===== src/rtl/branch_seq_ctrl_pkg.sv =====
// Shared encodings for the branch sequencer: branch types, FSM states, PC reset vector.
// Optional statistics counters are enabled with the BR_STATS_EN macro.
// Pure declarations; no logic lives here besides a saturating-increment helper.
package branch_seq_ctrl_pkg;

  // Branch type field as presented by decode; BR_RSV is never taken.
  typedef enum logic [1:0] {
    BR_BEQ = 2'b00,
    BR_BNE = 2'b01,
    BR_JMP = 2'b10,
    BR_RSV = 2'b11
  } br_type_e;

  // Sequencer states.
  typedef enum logic [1:0] {
    ST_IDLE  = 2'b00,
    ST_EVAL  = 2'b01,
    ST_FLUSH = 2'b10
  } br_state_e;

  // PC value after reset.
  localparam int PC_RST_VEC = 0;

  // 16-bit increment that sticks at all-ones.
  function automatic logic [15:0] sat_inc16(input logic [15:0] v);
    return (v == 16'hFFFF) ? v : v + 16'd1;
  endfunction

endpackage


===== src/rtl/branch_seq_ctrl_if.sv =====
// Decode <-> branch sequencer bus. master = decode/front end, slave = sequencer.
// Statistics signals exist only when BR_STATS_EN is defined.
// Flow control: decode must keep BrReq low while BrBusy is high.
interface branch_seq_ctrl_if #(
  parameter int PC_W   = 8,
  parameter int DATA_W = 8
);
  logic              Stall;
  logic              BrReq;
  logic [1:0]        BrType;
  logic [DATA_W-1:0] OpA;
  logic [DATA_W-1:0] OpB;
  logic [PC_W-1:0]   Target;
  logic [PC_W-1:0]   PC;
  logic              BrSel;
  logic              BrBusy;
  logic              BrDone;
  logic              Taken;
  logic              Flush;
`ifdef BR_STATS_EN
  logic              StatClr;
  logic [15:0]       BrCount;
  logic [15:0]       TakenCount;

  modport master (
    output Stall, BrReq, BrType, OpA, OpB, Target, StatClr,
    input  PC, BrSel, BrBusy, BrDone, Taken, Flush, BrCount, TakenCount
  );
  modport slave (
    input  Stall, BrReq, BrType, OpA, OpB, Target, StatClr,
    output PC, BrSel, BrBusy, BrDone, Taken, Flush, BrCount, TakenCount
  );
`else
  modport master (
    output Stall, BrReq, BrType, OpA, OpB, Target,
    input  PC, BrSel, BrBusy, BrDone, Taken, Flush
  );
  modport slave (
    input  Stall, BrReq, BrType, OpA, OpB, Target,
    output PC, BrSel, BrBusy, BrDone, Taken, Flush
  );
`endif
endinterface


===== src/rtl/branch_seq_ctrl_br_cond_eval.sv =====
// br_cond_eval: operand compare and take decision from the branch type.
// Latency: purely combinational.
// No backpressure; consumes the sequencer's latched operands.
module br_cond_eval
  import branch_seq_ctrl_pkg::*;
#(
  parameter int DATA_W = 8
) (
  input  br_type_e          br_type_i,
  input  logic [DATA_W-1:0] op_a_i,
  input  logic [DATA_W-1:0] op_b_i,
  output logic              take_o
);

  logic eq;

  assign eq = (op_a_i == op_b_i);

  // Map branch type to taken/not-taken; reserved encoding never branches.
  always_comb begin
    take_o = 1'b0;
    case (br_type_i)
      BR_BEQ:  take_o = eq;
      BR_BNE:  take_o = !eq;
      BR_JMP:  take_o = 1'b1;
      default: take_o = 1'b0;
    endcase
  end

endmodule


===== src/rtl/branch_seq_ctrl.sv =====
// branch_seq_ctrl: owns the PC, resolves branches (IDLE->EVAL->FLUSH) and flushes the front end.
// Latency: BrReq to PC=Target is 2 cycles; BrDone pulses the cycle after EVAL; Flush lasts FLUSH_CYC cycles.
// Backpressure: Stall freezes all state; BrReq only sampled in IDLE. Optional BR_STATS_EN adds counters.
module branch_seq_ctrl
  import branch_seq_ctrl_pkg::*;
#(
  parameter int PC_W      = 8,
  parameter int DATA_W    = 8,
  parameter int FLUSH_CYC = 2   // 1..15, fits the 4-bit counter
) (
  input  logic             Clk,
  input  logic             Rst,
  branch_seq_ctrl_if.slave bus
);

  localparam logic [3:0]      CNT_INIT = 4'(FLUSH_CYC - 1);
  localparam logic [PC_W-1:0] PC_RST   = PC_W'(PC_RST_VEC);

  br_state_e         state_q, state_d;
  logic [PC_W-1:0]   pc_q, pc_d;
  logic [PC_W-1:0]   tgt_q, tgt_d;
  logic [DATA_W-1:0] opa_q, opa_d;
  logic [DATA_W-1:0] opb_q, opb_d;
  br_type_e          type_q, type_d;
  logic [3:0]        cnt_q, cnt_d;
  logic              done_q, done_d;
  logic              taken_q, taken_d;
  logic              busy_q, busy_d;
  logic              flush_q, flush_d;
  logic              take;
  logic [PC_W-1:0]   pc_inc;

  br_cond_eval #(.DATA_W(DATA_W)) u_cond (
    .br_type_i (type_q),
    .op_a_i    (opa_q),
    .op_b_i    (opb_q),
    .take_o    (take)
  );

  assign pc_inc = pc_q + PC_W'(1);

  // Next-state logic; a stall leaves everything at its held value except BrDone,
  // which is forced low so a stalled cycle never repeats the resolve pulse.
  always_comb begin
    state_d = state_q;
    pc_d    = pc_q;
    tgt_d   = tgt_q;
    opa_d   = opa_q;
    opb_d   = opb_q;
    type_d  = type_q;
    cnt_d   = cnt_q;
    done_d  = 1'b0;
    taken_d = taken_q;
    busy_d  = busy_q;
    flush_d = flush_q;
    if (!bus.Stall) begin
      case (state_q)
        ST_IDLE: begin
          pc_d = pc_inc;
          if (bus.BrReq) begin
            tgt_d   = bus.Target;
            opa_d   = bus.OpA;
            opb_d   = bus.OpB;
            type_d  = br_type_e'(bus.BrType);
            state_d = ST_EVAL;
            busy_d  = 1'b1;
          end
        end
        ST_EVAL: begin
          done_d  = 1'b1;
          taken_d = take;
          if (take) begin
            pc_d    = tgt_q;
            cnt_d   = CNT_INIT;
            state_d = ST_FLUSH;
            flush_d = 1'b1;
          end else begin
            pc_d    = pc_inc;
            state_d = ST_IDLE;
            busy_d  = 1'b0;
          end
        end
        ST_FLUSH: begin
          pc_d = pc_inc;
          if (cnt_q == 4'd0) begin
            state_d = ST_IDLE;
            busy_d  = 1'b0;
            flush_d = 1'b0;
          end else begin
            cnt_d = cnt_q - 4'd1;
          end
        end
        default: begin
          state_d = ST_IDLE;
          busy_d  = 1'b0;
          flush_d = 1'b0;
        end
      endcase
    end
  end

  // FSM, PC, latches and registered outputs; reset aborts any branch in flight.
  always_ff @(posedge Clk or posedge Rst) begin
    if (Rst) begin
      state_q <= ST_IDLE;
      pc_q    <= PC_RST;
      tgt_q   <= '0;
      opa_q   <= '0;
      opb_q   <= '0;
      type_q  <= BR_BEQ;
      cnt_q   <= '0;
      done_q  <= 1'b0;
      taken_q <= 1'b0;
      busy_q  <= 1'b0;
      flush_q <= 1'b0;
    end else begin
      state_q <= state_d;
      pc_q    <= pc_d;
      tgt_q   <= tgt_d;
      opa_q   <= opa_d;
      opb_q   <= opb_d;
      type_q  <= type_d;
      cnt_q   <= cnt_d;
      done_q  <= done_d;
      taken_q <= taken_d;
      busy_q  <= busy_d;
      flush_q <= flush_d;
    end
  end

  assign bus.PC     = pc_q;
  assign bus.BrSel  = (state_q == ST_EVAL) && take;
  assign bus.BrBusy = busy_q;
  assign bus.BrDone = done_q;
  assign bus.Taken  = taken_q;
  assign bus.Flush  = flush_q;

`ifdef BR_STATS_EN
  logic [15:0] br_cnt_q, br_cnt_d;
  logic [15:0] tk_cnt_q, tk_cnt_d;

  // Counters update on the same edge that raises BrDone, so they read
  // consistently with the pulse; clear wins over an increment.
  always_comb begin
    br_cnt_d = br_cnt_q;
    tk_cnt_d = tk_cnt_q;
    if (bus.StatClr) begin
      br_cnt_d = '0;
      tk_cnt_d = '0;
    end else if (done_d) begin
      br_cnt_d = sat_inc16(br_cnt_q);
      if (taken_d) tk_cnt_d = sat_inc16(tk_cnt_q);
    end
  end

  // Statistics registers.
  always_ff @(posedge Clk or posedge Rst) begin
    if (Rst) begin
      br_cnt_q <= '0;
      tk_cnt_q <= '0;
    end else begin
      br_cnt_q <= br_cnt_d;
      tk_cnt_q <= tk_cnt_d;
    end
  end

  assign bus.BrCount    = br_cnt_q;
  assign bus.TakenCount = tk_cnt_q;
`endif

endmodule


===== src/flat_wrapper.sv =====
// flat-port wrapper written by rule: the top's interface ports become plain ports
module branch_seq_ctrl_flat import branch_seq_ctrl_pkg::*;
#(
  parameter int PC_W      = 8,
  parameter int DATA_W    = 8,
  parameter int FLUSH_CYC = 2                                   
)
  (Clk, Rst, bus_Stall, bus_BrReq, bus_BrType, bus_OpA, bus_OpB, bus_Target, bus_PC, bus_BrSel, bus_BrBusy, bus_BrDone, bus_Taken, bus_Flush);
  branch_seq_ctrl_if #(.PC_W(PC_W), .DATA_W(DATA_W)) bus_i ();
  input  logic Clk;
  input  logic Rst;
  input wire logic [$bits(bus_i.Stall)-1:0] bus_Stall;
  input wire logic [$bits(bus_i.BrReq)-1:0] bus_BrReq;
  input wire logic [$bits(bus_i.BrType)-1:0] bus_BrType;
  input wire logic [$bits(bus_i.OpA)-1:0] bus_OpA;
  input wire logic [$bits(bus_i.OpB)-1:0] bus_OpB;
  input wire logic [$bits(bus_i.Target)-1:0] bus_Target;
  output wire logic [$bits(bus_i.PC)-1:0] bus_PC;
  output wire logic [$bits(bus_i.BrSel)-1:0] bus_BrSel;
  output wire logic [$bits(bus_i.BrBusy)-1:0] bus_BrBusy;
  output wire logic [$bits(bus_i.BrDone)-1:0] bus_BrDone;
  output wire logic [$bits(bus_i.Taken)-1:0] bus_Taken;
  output wire logic [$bits(bus_i.Flush)-1:0] bus_Flush;
  assign bus_i.Stall = bus_Stall;
  assign bus_i.BrReq = bus_BrReq;
  assign bus_i.BrType = bus_BrType;
  assign bus_i.OpA = bus_OpA;
  assign bus_i.OpB = bus_OpB;
  assign bus_i.Target = bus_Target;
  assign bus_PC = bus_i.PC;
  assign bus_BrSel = bus_i.BrSel;
  assign bus_BrBusy = bus_i.BrBusy;
  assign bus_BrDone = bus_i.BrDone;
  assign bus_Taken = bus_i.Taken;
  assign bus_Flush = bus_i.Flush;
  branch_seq_ctrl #(.PC_W(PC_W), .DATA_W(DATA_W), .FLUSH_CYC(FLUSH_CYC)) u_core (.Clk(Clk), .Rst(Rst), .bus(bus_i));
endmodule

===== config.mk =====
export PLATFORM = ihp-sg13g2
export DESIGN_NAME = branch_seq_ctrl_flat
export DESIGN_NICKNAME = d
export VERILOG_FILES = /design/src/rtl/branch_seq_ctrl_pkg.sv /design/src/rtl/branch_seq_ctrl_if.sv /design/src/rtl/branch_seq_ctrl_br_cond_eval.sv /design/src/rtl/branch_seq_ctrl.sv /design/src/flat_wrapper.sv
export SDC_FILE = /design/constraint.sdc
export NUM_CORES = 1
export LEC_CHECK = 0
export ABC_AREA = 1
export BUFFER_PORTS_ARGS = -buffer_cell sg13g2_buf_1
export CAP_MARGIN = 20
export CORE_MARGIN = 20
export CORE_UTILIZATION = 59
export DETAILED_ROUTE_END_ITERATION = 6
export GPL_ROUTABILITY_DRIVEN = 0
export GPL_TIMING_DRIVEN = 0
export PLACE_DENSITY = 0.87
export SLEW_MARGIN = 20
export SYNTH_ARGS = -nofsm -noshare
export SYNTH_HDL_FRONTEND = slang
export SYNTH_HIERARCHICAL = 1
export SYNTH_SLANG_ARGS = --single-unit

===== constraint.sdc =====
create_clock -name Clk -period 2.85 [get_ports Clk]
set_input_delay 0.57 -clock Clk [delete_from_list [all_inputs] [get_ports Clk]]
set_output_delay 0.57 -clock Clk [all_outputs]
set_load 0.01 [all_outputs]

==> impl_metrics.toml, run 1 <==
[layout]
layout-drive-gt1-share_pct = 10.71
final_util_pct = 70.80
final_common_cell = "buf_1"
nNetsFinal = 280
multi_input_area_um2 = 1319
layout_common_cells = "54 x buf_1, 44 x dfrbpq_1, 25 x mux2_1, 24 x nand2_1, 20 x inv_1"
seq_area_um2 = 2156
diodes = 0
fillers = 273
areaGrowthSynthToFinish_pct = 14.94

[drt]
via_per_inst = 5.675
wl_metal4_um = 92
wl_per_cell_um = 23.26
first_pass_iters = 4
metal3_wirelength_um = 2635
drc = 0
drtIter0Drc = 76
vias = 1430
drt-metal2-wl_um = 3134
final_antenna_net_count = 0
wl_um = 5861

[power_and_ir_drop]
pwr-share-clk_pct = 11.8
switching_share_pct = 24.01
comb_power_share_pct = 24.4
pwr-share-seq_pct = 63.8
ir_drop_v = 0.004970
total_power_mw = 2.124
cellInternalPower_mw = 1.614
net-switching-power_mw = 0.5100
power_per_cell_area_nw_per_um2 = 507.3
p_leak_nw = 132.1

[sta]
hold_viol_final = 0
rsz0062_at_grt = "false"
skew_ps = 3.877
finalSetupTns_ps = 0
finalSetupViolCount = 0
fanout_violations = 0
maxSlewViolCount = 0
period_share_pct = 69.37
maxSlewHeadroom_pct = 90.65
worstMarginPinSlew_ps = 234.5
layout_setup_ws_ps = 872.8
timing.final.crit_period_ps = 1977
max_clock_freq_mhz = 505.8

[worst_setup_path]
critPathSlowestCell = "dfrbpq_1"
crit_type = "flop to output pin"
cp_data_arrival_time_ps = 1410
cp_max_fo = 8
startpoint = "u_core/opa_q[3]$_DFFE_PP0P_"
cp-start-kind = "flop"
critical_path.cell_chain = "xnor2_1 -> nand2_1 -> nor2_2 -> nand2_2 -> nand3_1 -> nand2_2 -> nand2_1 -> buf_4 -> buf_1 -> inv_2 -> buf_1"
slowest_delay_ps = 210
endpoint_kind = "output pin"
crit_required_ps = 2280
ff2ff_path_depth = 14
r2r-start = "u_core/opa_q[3]$_DFFE_PP0P_"

[synthesis]
synth_seq_cells = 44
synth_comb_area_leader = "multiplexers"
synth_mux_area_share_pct = 12.45
syn-num-nets = 215
synth-simple-area-share_pct = 12.00
syn_area_um2 = 3643
synth.distinct_cells = 21
synthCells = 185
synth_compound_area_share_pct = 7.766
yosysWarnings = 5
synth_xor_area_share_pct = 3.984
syn_area_per_cell_um2 = 19.69
synth-seq-area-share_pct = 59.17

[clock_network]
insertion_delay_ps = 220
h-tree-depth = 3
cts.path.max_buffers = 2
cts_hold_repair.buffers = 0
clock_sinks = 44
cts_setup_buffers = 0
cts_resized = 0
cts_root_buf = "buf_4"
cts_tree = "built"
path_clk_slew_ps = 40
cts_inserted_buffers = 9

[global_route]
grt_overflow_total = 0
track_usage_pct = 6.251
grt_start_max_net_pins = 9
first_global_vias = 1487
grt_pass1_wl_um = 9633
antenna_found_initial = 0

[place]
dp_slack_ps = 955.6
port_buffers = 42
dp_hpwl_um = 4695

[hold_path]
worstHoldPathType = "flop to flop"
min_path_cells = 2
min_from = "u_core/cnt_q[3]$_DFFE_PP0P_"

[flow_run]
drv_cap = 0

[run_status]
status = "completed"

[floorplanning]
die_area_um2 = 14060
core-area_um2 = 5915
tapCellCount = 0
num_rows = 20
initial_core_util_pct = 61.60
die_y_um = 118.6
io_pins = 43
dieWidth_um = 118.6
registers in the layout (all words and copies together) (netlist names):
register and count:
u_core/bus.BrBusy 1, u_core/bus.BrDone 1, u_core/bus.Flush 1, u_core/bus.PC 8
u_core/bus.Taken 1, u_core/cnt_q 4, u_core/opa_q 8, u_core/opb_q 8
u_core/state_q 2, u_core/tgt_q 8, u_core/type_q 2
cell type report:
type                            count  share of cell area, %
Buffer                              4                  1.256
Clock buffer                        9                  3.120
Sequential cell                    44                  51.47
Multi-Input combinational cell    117                  31.50
Timing Repair Buffer               54                  9.359
Clock inverter                      4                 0.5199
Inverter                           20                  2.773
worst max-delay path, delay by kind of cell (launching register included):
kind,cells,cell delay (ps)
buffers and inverters,4,440
AND/OR/NAND/NOR,6,420
flip-flops,1,210
XOR/XNOR,1,110
Yosys cell counts:
cell type	number	share of area, %
a21oi_2	1	0.40
nand2_1	24	4.8
mux2_1	25	12
nand2_2	5	1.5
nand2b_1	1	0.25
inv_1	16	2.4
buf_4	3	1.2
o21ai_1	10	2.5
nor2_1	9	1.8
xnor2_1	9	3.6
dfrbpq_1	44	59
nor3_1	2	0.50
inv_2	4	0.80
buf_2	1	0.25
nor3_2	1	0.45
nand3_1	5	1.2
a22oi_1	3	0.89
nand4_1	2	0.60
xor2_1	1	0.40
nor2_2	3	0.90
a21oi_1	16	4.0
power by group through the flow:
stage          Sequential [mW]  Combinational [mW]  Clock (mW)
6_report                  1.35               0.519       0.251
5_1_grt                   1.38               0.582       0.276
4_1_cts                   1.36               0.521       0.255
3_5_place_dp              1.36               0.519           0
3_3_place_gp              1.36               0.493           0
2_1_floorplan             1.35               0.377           0
through the flow:
step,hold slack (ps),area (um^2),cells
global route,284.3,4188,252
global placement,257.3,3948,227
detailed placement,261.3,4035,239
finish,271.3,4188,252
CTS,274.1,4188,252
floorplan,247.2,3643,185
cells by family after synthesis:
logic type,count (synthesis)
xor+xnor,10
buf+inv,24
compound gates,30
simple gates,52
mux,25
flops,44
path summary, 6_finish.rpt:
path                            slack, ps                       endpoint
worst min register to register        270    u_core/cnt_q[3]$_DFFE_PP0P_
worst max register to register       1200   u_core/bus.PC[4]$_DFFE_PP0P_
max in group asynchronous            1710    u_core/opa_q[5]$_DFFE_PP0P_
worst max-delay path                  870                      bus_BrSel
min in group asynchronous             610  u_core/state_q[1]$_DFFE_PP0P_
worst min-delay path                  270    u_core/cnt_q[3]$_DFFE_PP0P_
layer usage:
| layer | GRT usage (%) | part of all wire (%) | vias up |
|---|---|---|---|
| Metal5 | 0 | 0 | - |
| Metal4 | 0 | 1.6 | 0 |
| Metal3 | 9.842 | 45 | 23 |
| Metal2 | 15.96 | 53 | 627 |
| Metal1 | - | - | 780 |
No activity file was read; power rests on OpenSTA's default activity.
==> inputs of run 2 (changes only) <==
ABC_AREA = 0   (was 1)
CORE_UTILIZATION = 50   (was 59)
PLACE_DENSITY = 0.78   (was 0.87)
clock period = 1.73 ns   (was 2.85 ns; I/O delays follow)
==> run 2 against run 1 <==
  * Final area rose by 10%
  * Synthesized cell count grew 0.54%
  * Critical path depth down 2
  * Non-clock buffer count grew 24
  * Routed wire length rose by 18%
  * Clock-buffer cell count unchanged
  * Worst hold slack better by 32 ps
  * First-iteration DRC count shrank 1.3%
==> impl_metrics.toml, run 2 <==
[layout]
fillers = 364
stdcell_area_um2 = 4623
areaGrowthSynthToFinish_pct = 20.59
nNetsFinal = 300
final_common_cell = "buf_1"
layout-drive-gt1-share_pct = 12.87
diodes = 0
seq_area_um2 = 2165
finalNonFillerCells = 272
layout_common_cells = "69 x buf_1, 39 x dfrbpq_1, 27 x mux2_1, 20 x o21ai_1, 13 x inv_1"
multi_input_area_um2 = 1486

[synthesis]
synth-seq-area-share_pct = 56.23
synth_ff_type = "dfrbpq_1"
synth_area_leader_cell = "dfrbpq_1"
syn-num-nets = 216
yosysWarnings = 5
synth_common_cells = "44 x dfrbpq_1, 27 x mux2_1, 20 x o21ai_1"
syn_area_um2 = 3834
synth.distinct_cells = 31
netlist.area_leader.share_pct = 56.23
synth_seq_cells = 44
ys_top_cells_by_area = "dfrbpq_1 56%, mux2_1 13%, o21ai_1 4.7%, buf_8 3.1%, xor2_1 3.0%"
post-synth-top-count-cell = "dfrbpq_1"
synthCells = 186
syn_area_per_cell_um2 = 20.61

[drt]
first_pass_iters = 4
wl_per_cell_um = 25.53
final_antenna_net_count = 0
drc = 0
wl_um = 6945
vias = 1605
via_per_inst = 5.901
drtIter0Drc = 75

[place]
dp_cells = 246
dp_hpwl_um = 5282
place_area_um2 = 4269
dp_slack_ps = -41.99
port_buffers = 42

[clock_network]
path_clk_slew_ps = 40
cts_hold_repair.buffers = 0
cts_inserted_buffers = 9
cts_root_buf = "buf_4"
cts_tree = "built"
insertion_delay_ps = 230
h-tree-depth = 3
clock_sinks = 44
cts.path.max_buffers = 2

[sta]
period_share_pct = 97.80
timing.final.crit_period_ps = 1692
layout_setup_ws_ps = 38.06
fanout_violations = 0
max_clock_freq_mhz = 591.0
hold_viol_final = 0
maxSlewViolCount = 0
rsz0062_at_grt = "true"
worstMarginPinSlew_ps = 247.5
maxSlewHeadroom_pct = 90.13
finalSetupTns_ps = 0
skew_ps = 5.014
finalSetupViolCount = 0

[global_route]
grt_overflow_total = 0
grt_start_max_net_pins = 9
grt_pass1_wl_um = 10830
track_usage_pct = 6.205
antenna_found_initial = 0
first_global_vias = 1686

[worst_setup_path]
ff2ff_path_depth = 12
startpoint = "u_core/opa_q[3]$_DFFE_PP0P_"
rrSetupSlack_ps = 100
r2r_end = "u_core/bus.PC[4]$_DFFE_PP0P_"
crit_required_ps = 1380
cp_max_fo = 4
r2r-start = "u_core/opa_q[3]$_DFFE_PP0P_"
endpoint_kind = "output pin"
cp-start-kind = "flop"
cp_data_arrival_time_ps = 1350
crit_type = "flop to output pin"

[flow_run]
drv_cap = 0

[hold_path]
min_to = "u_core/bus.BrBusy$_DFFE_PP0P_"
min_from = "u_core/bus.BrBusy$_DFFE_PP0P_"
worstHoldPathType = "flop to flop"
min_path_cells = 2

[floorplanning]
tapCellCount = 0
num_rows = 22
io_pins = 43
dieWidth_um = 127.6
initial_core_util_pct = 52.77
die_area_um2 = 16270
die_y_um = 127.6
core-area_um2 = 7265

[power_and_ir_drop]
total_power_mw = 3.916
power_per_cell_area_nw_per_um2 = 847.1
ir_drop_v = 0.004722
p_leak_nw = 192.8

[run_status]
status = "completed"
## run 2: repair_timing
item	in CTS	in global routing
setup endpoints to repair	8	2
gates cloned	0	0
pin swaps	7	5
resized for setup	13	5
setup buffers	12	6
## run 2: metrics by stage
step | hold slack (ps) | util, %
6_report | 302.9 | 63.64
5_1_grt | 276.5 | 63.64
4_1_cts | 295.0 | 62.91
3_5_place_dp | 288.7 | 58.77
3_3_place_gp | 274.2 | 56.97
2_1_floorplan | 270.8 | -
## run 2: cell type report
type                    count  share of cell area (%)
inverters                  10                   1.452
flip-flops and latches     44                   46.82
repair buffers             73                   12.76
plain buffers               9                   3.532
clock inverters             4                  0.4710
clock buffers               9                   2.826
multi-input cells         123                   32.14
## run 2: where the power goes
group	switching [mW]	internal [mW]	total [mW]
combinational	0.556	0.683	1.24
sequential	0.224	2.03	2.26
clock	0.222	0.198	0.420
total	1.00	2.91	3.92
## run 2: cell families (layout without fill, tap and decap cells)
logic type	Yosys count	count (layout)	share of synthesized area, %
buffers and inverters	19	105	5.727
DFF	44	44	56.23
xor gates and xnor gates	9	9	3.408
muxes	27	27	12.78
and+or+nand+nor	46	46	11.22
AOI/OAI and AO/OA	41	41	10.65
## run 2: worst max-delay path, cell delays in order, from the launching register on
cell      delay, ps
dfrbpq_2        190
xor2_1          120
nor4_2          190
a21oi_2          90
xnor2_1         120
nand3b_1        130
buf_4           120
buf_16           80
inv_8            30
buf_8            60
## run 2: worst max-delay path by stage
stage / slack, ps / to / cells past startpoint
6_report: 40 / bus_BrSel / 9
5_1_grt: -80 / bus_BrSel / 9
4_1_cts: 20 / bus_BrSel / 9
3_5_place_dp: -40 / u_core/bus.PC[4]$_DFFE_PP0P_ / 11
3_3_place_gp: 90 / u_core/opa_q[5]$_DFFE_PP0P_ / 2
2_1_floorplan: 410 / u_core/bus.BrBusy$_DFFE_PP0P_ / 1
## run 2: per-layer routing
layer   up-vias  share of wire (%)  GRT usage, %  wire length, um
Metal3       46                 41         9.151             2862
Metal4        5                4.5       0.08800              312
Metal5        -               0.52             0               36
Metal2      693                 54         16.52             3735
Metal1      861                  -             -                -
==> inputs of run 3 (changes only) <==
CORE_UTILIZATION = 59   (was 50)
PLACE_DENSITY = 0.86   (was 0.78)
clock period = 2.11 ns   (was 1.73 ns; I/O delays follow)
==> run 3 against run 2 <==
  * Combinational power is 30% lower
  * Sequential power decreased by 18%
  * Non-clock buffer count shrank 13
  * Clock skew is 1.9 ps lower
  * Routed wire length decreased by 1.2%
  * Critical path depth did not move
==> impl_metrics.toml, run 3 (synthesis results as in run 2) <==
[run_status]
status = "completed"

[sta]
hold_viol_final = 0
maxSlewHeadroom_pct = 89.42
skew_ps = 3.118
rsz0062_at_grt = "false"
maxSlewViolCount = 0
timing.final.crit_period_ps = 1937
finalSetupViolCount = 0
period_share_pct = 91.78
finalSetupTns_ps = 0
fanout_violations = 0
max_clock_freq_mhz = 516.4
worstMarginPinSlew_ps = 265.4

[drt]
final_antenna_net_count = 0
first_pass_iters = 4
wl_per_cell_um = 26.49
wl_metal4_um = 254
wl_um = 6862
drt-metal2-wl_um = 3639
drtIter0Drc = 122
drc = 0
vias = 1614
via_per_inst = 6.232
metal3_wirelength_um = 2967

[layout]
nNetsFinal = 287
diodes = 0
areaGrowthSynthToFinish_pct = 15.38
final_util_pct = 72.99
layout_common_cells = "60 x buf_1, 44 x dfrbpq_1, 27 x mux2_1, 20 x o21ai_1, 13 x inv_1"
layout-drive-gt1-share_pct = 8.880
final_common_cell = "buf_1"
seq_area_um2 = 2156
fillers = 279
multi_input_area_um2 = 1459

[clock_network]
cts.path.max_buffers = 2
path_clk_slew_ps = 40
cts_root_buf = "buf_4"
clock_sinks = 44
h-tree-depth = 3
cts_tree = "built"
cts_inserted_buffers = 9
insertion_delay_ps = 230

[worst_setup_path]
cp-start-kind = "flop"
crit_required_ps = 1690
rrSetupSlack_ps = 400
cp_data_arrival_time_ps = 1510
endpoint_kind = "output pin"
r2r_end = "u_core/bus.PC[5]$_DFFE_PP0P_"
critPathSlowestCell = "dfrbpq_1"
crit_type = "flop to output pin"
ff2ff_path_depth = 12
critical_path.cell_chain = "xor2_1 -> nor4_1 -> a21oi_1 -> xnor2_1 -> nand3b_1 -> buf_4 -> buf_2 -> inv_2 -> buf_1"
cp_max_fo = 8
r2r-start = "u_core/opa_q[3]$_DFFE_PP0P_"
slowest_delay_ps = 200

[floorplanning]
die_area_um2 = 14550
die_y_um = 120.6
io_pins = 43
dieWidth_um = 120.6
tapCellCount = 0
num_rows = 20
initial_core_util_pct = 63.26
core-area_um2 = 6060

[hold_path]
worstHoldPathType = "flop to flop"
min_to = "u_core/bus.BrBusy$_DFFE_PP0P_"
min_from = "u_core/bus.BrBusy$_DFFE_PP0P_"
min_path_cells = 2

[power_and_ir_drop]
ir_drop_v = 0.003865
power_per_cell_area_nw_per_um2 = 691.2
p_leak_nw = 128.3

[place]
dp_hpwl_um = 5358
port_buffers = 42

[global_route]
antenna_found_initial = 0
first_global_vias = 1622
track_usage_pct = 6.831
grt_start_max_net_pins = 9
grt_overflow_total = 0
grt_pass1_wl_um = 10640

[flow_run]
drv_cap = 0
==> run 3: layer usage <==
| layer | share of wire [%] | vias up | GRT usage [%] |
|---|---|---|---|
| Metal2 | 53 | 741 | 17.92 |
| Metal1 | - | 836 | - |
| Metal3 | 43 | 37 | 10.35 |
| Metal5 | 0 | - | 0 |
| Metal4 | 3.7 | 0 | 0 |
==> run 3: worst max-delay path by stage <==
| stage | slack [ps] | to | startpoint | cells past startpoint |
|---|---|---|---|---|
| 3_3_place_gp | 410 | u_core/cnt_q[2]$_DFFE_PP0P_ | Rst | 2 |
| 2_1_floorplan | 710 | u_core/bus.BrBusy$_DFFE_PP0P_ | Rst | 1 |
| 4_1_cts | 80 | bus_BrSel | u_core/opa_q[1]$_DFFE_PP0P_ | 9 |
| 3_5_place_dp | 350 | bus_BrSel | u_core/opa_q[1]$_DFFE_PP0P_ | 9 |
| 5_1_grt | 20 | bus_BrSel | u_core/opa_q[3]$_DFFE_PP0P_ | 9 |
| 6_report | 170 | bus_BrSel | u_core/opa_q[3]$_DFFE_PP0P_ | 9 |
==> run 3: final cells by class <==
type	count	area share, %
Clock inverter	4	0.4922
Clock buffer	9	2.953
Buffer	9	3.692
Multi-Input combinational cell	123	32.98
Inverter	10	1.272
Timing Repair Buffer	60	9.885
Sequential cell	44	48.73
==> run 3: per-stage QoR <==
stage	worst slack (ps)	hold slack, ps	instance area, um^2	power [mW]	instances
4_1_cts	79.42	292.2	4414	3.051	258
5_1_grt	16.74	312.2	4424	3.206	259
6_report	173.4	293.4	4424	3.057	259
2_1_floorplan	712.4	270.8	3834	2.444	186
3_3_place_gp	411.9	277.1	4139	2.637	228
3_5_place_dp	350.3	279.3	4262	2.706	245
==> run 3: where the power goes <==
part | total [mW] | internal, mW | switching, mW
Sequential | 1.85 | 1.66 | 0.188
Combinational | 0.867 | 0.461 | 0.405
Clock | 0.346 | 0.162 | 0.183
==> run 3: critical path: cells and delay by family, from the launching register on <==
family	cells	cell delay [ps]
buffers and inverters	4	410
and+or+nand+nor	2	290
xor gates and xnor gates	2	260
DFF	1	200
AOI/OAI and AO/OA	1	110
==> run 3: what timing repair did <==
action	4_1_cts	5_1_grt
endpoints found under the setup margin	0	1
gates resized for setup	0	1
hold buffers	0	0
setup buffers	0	1
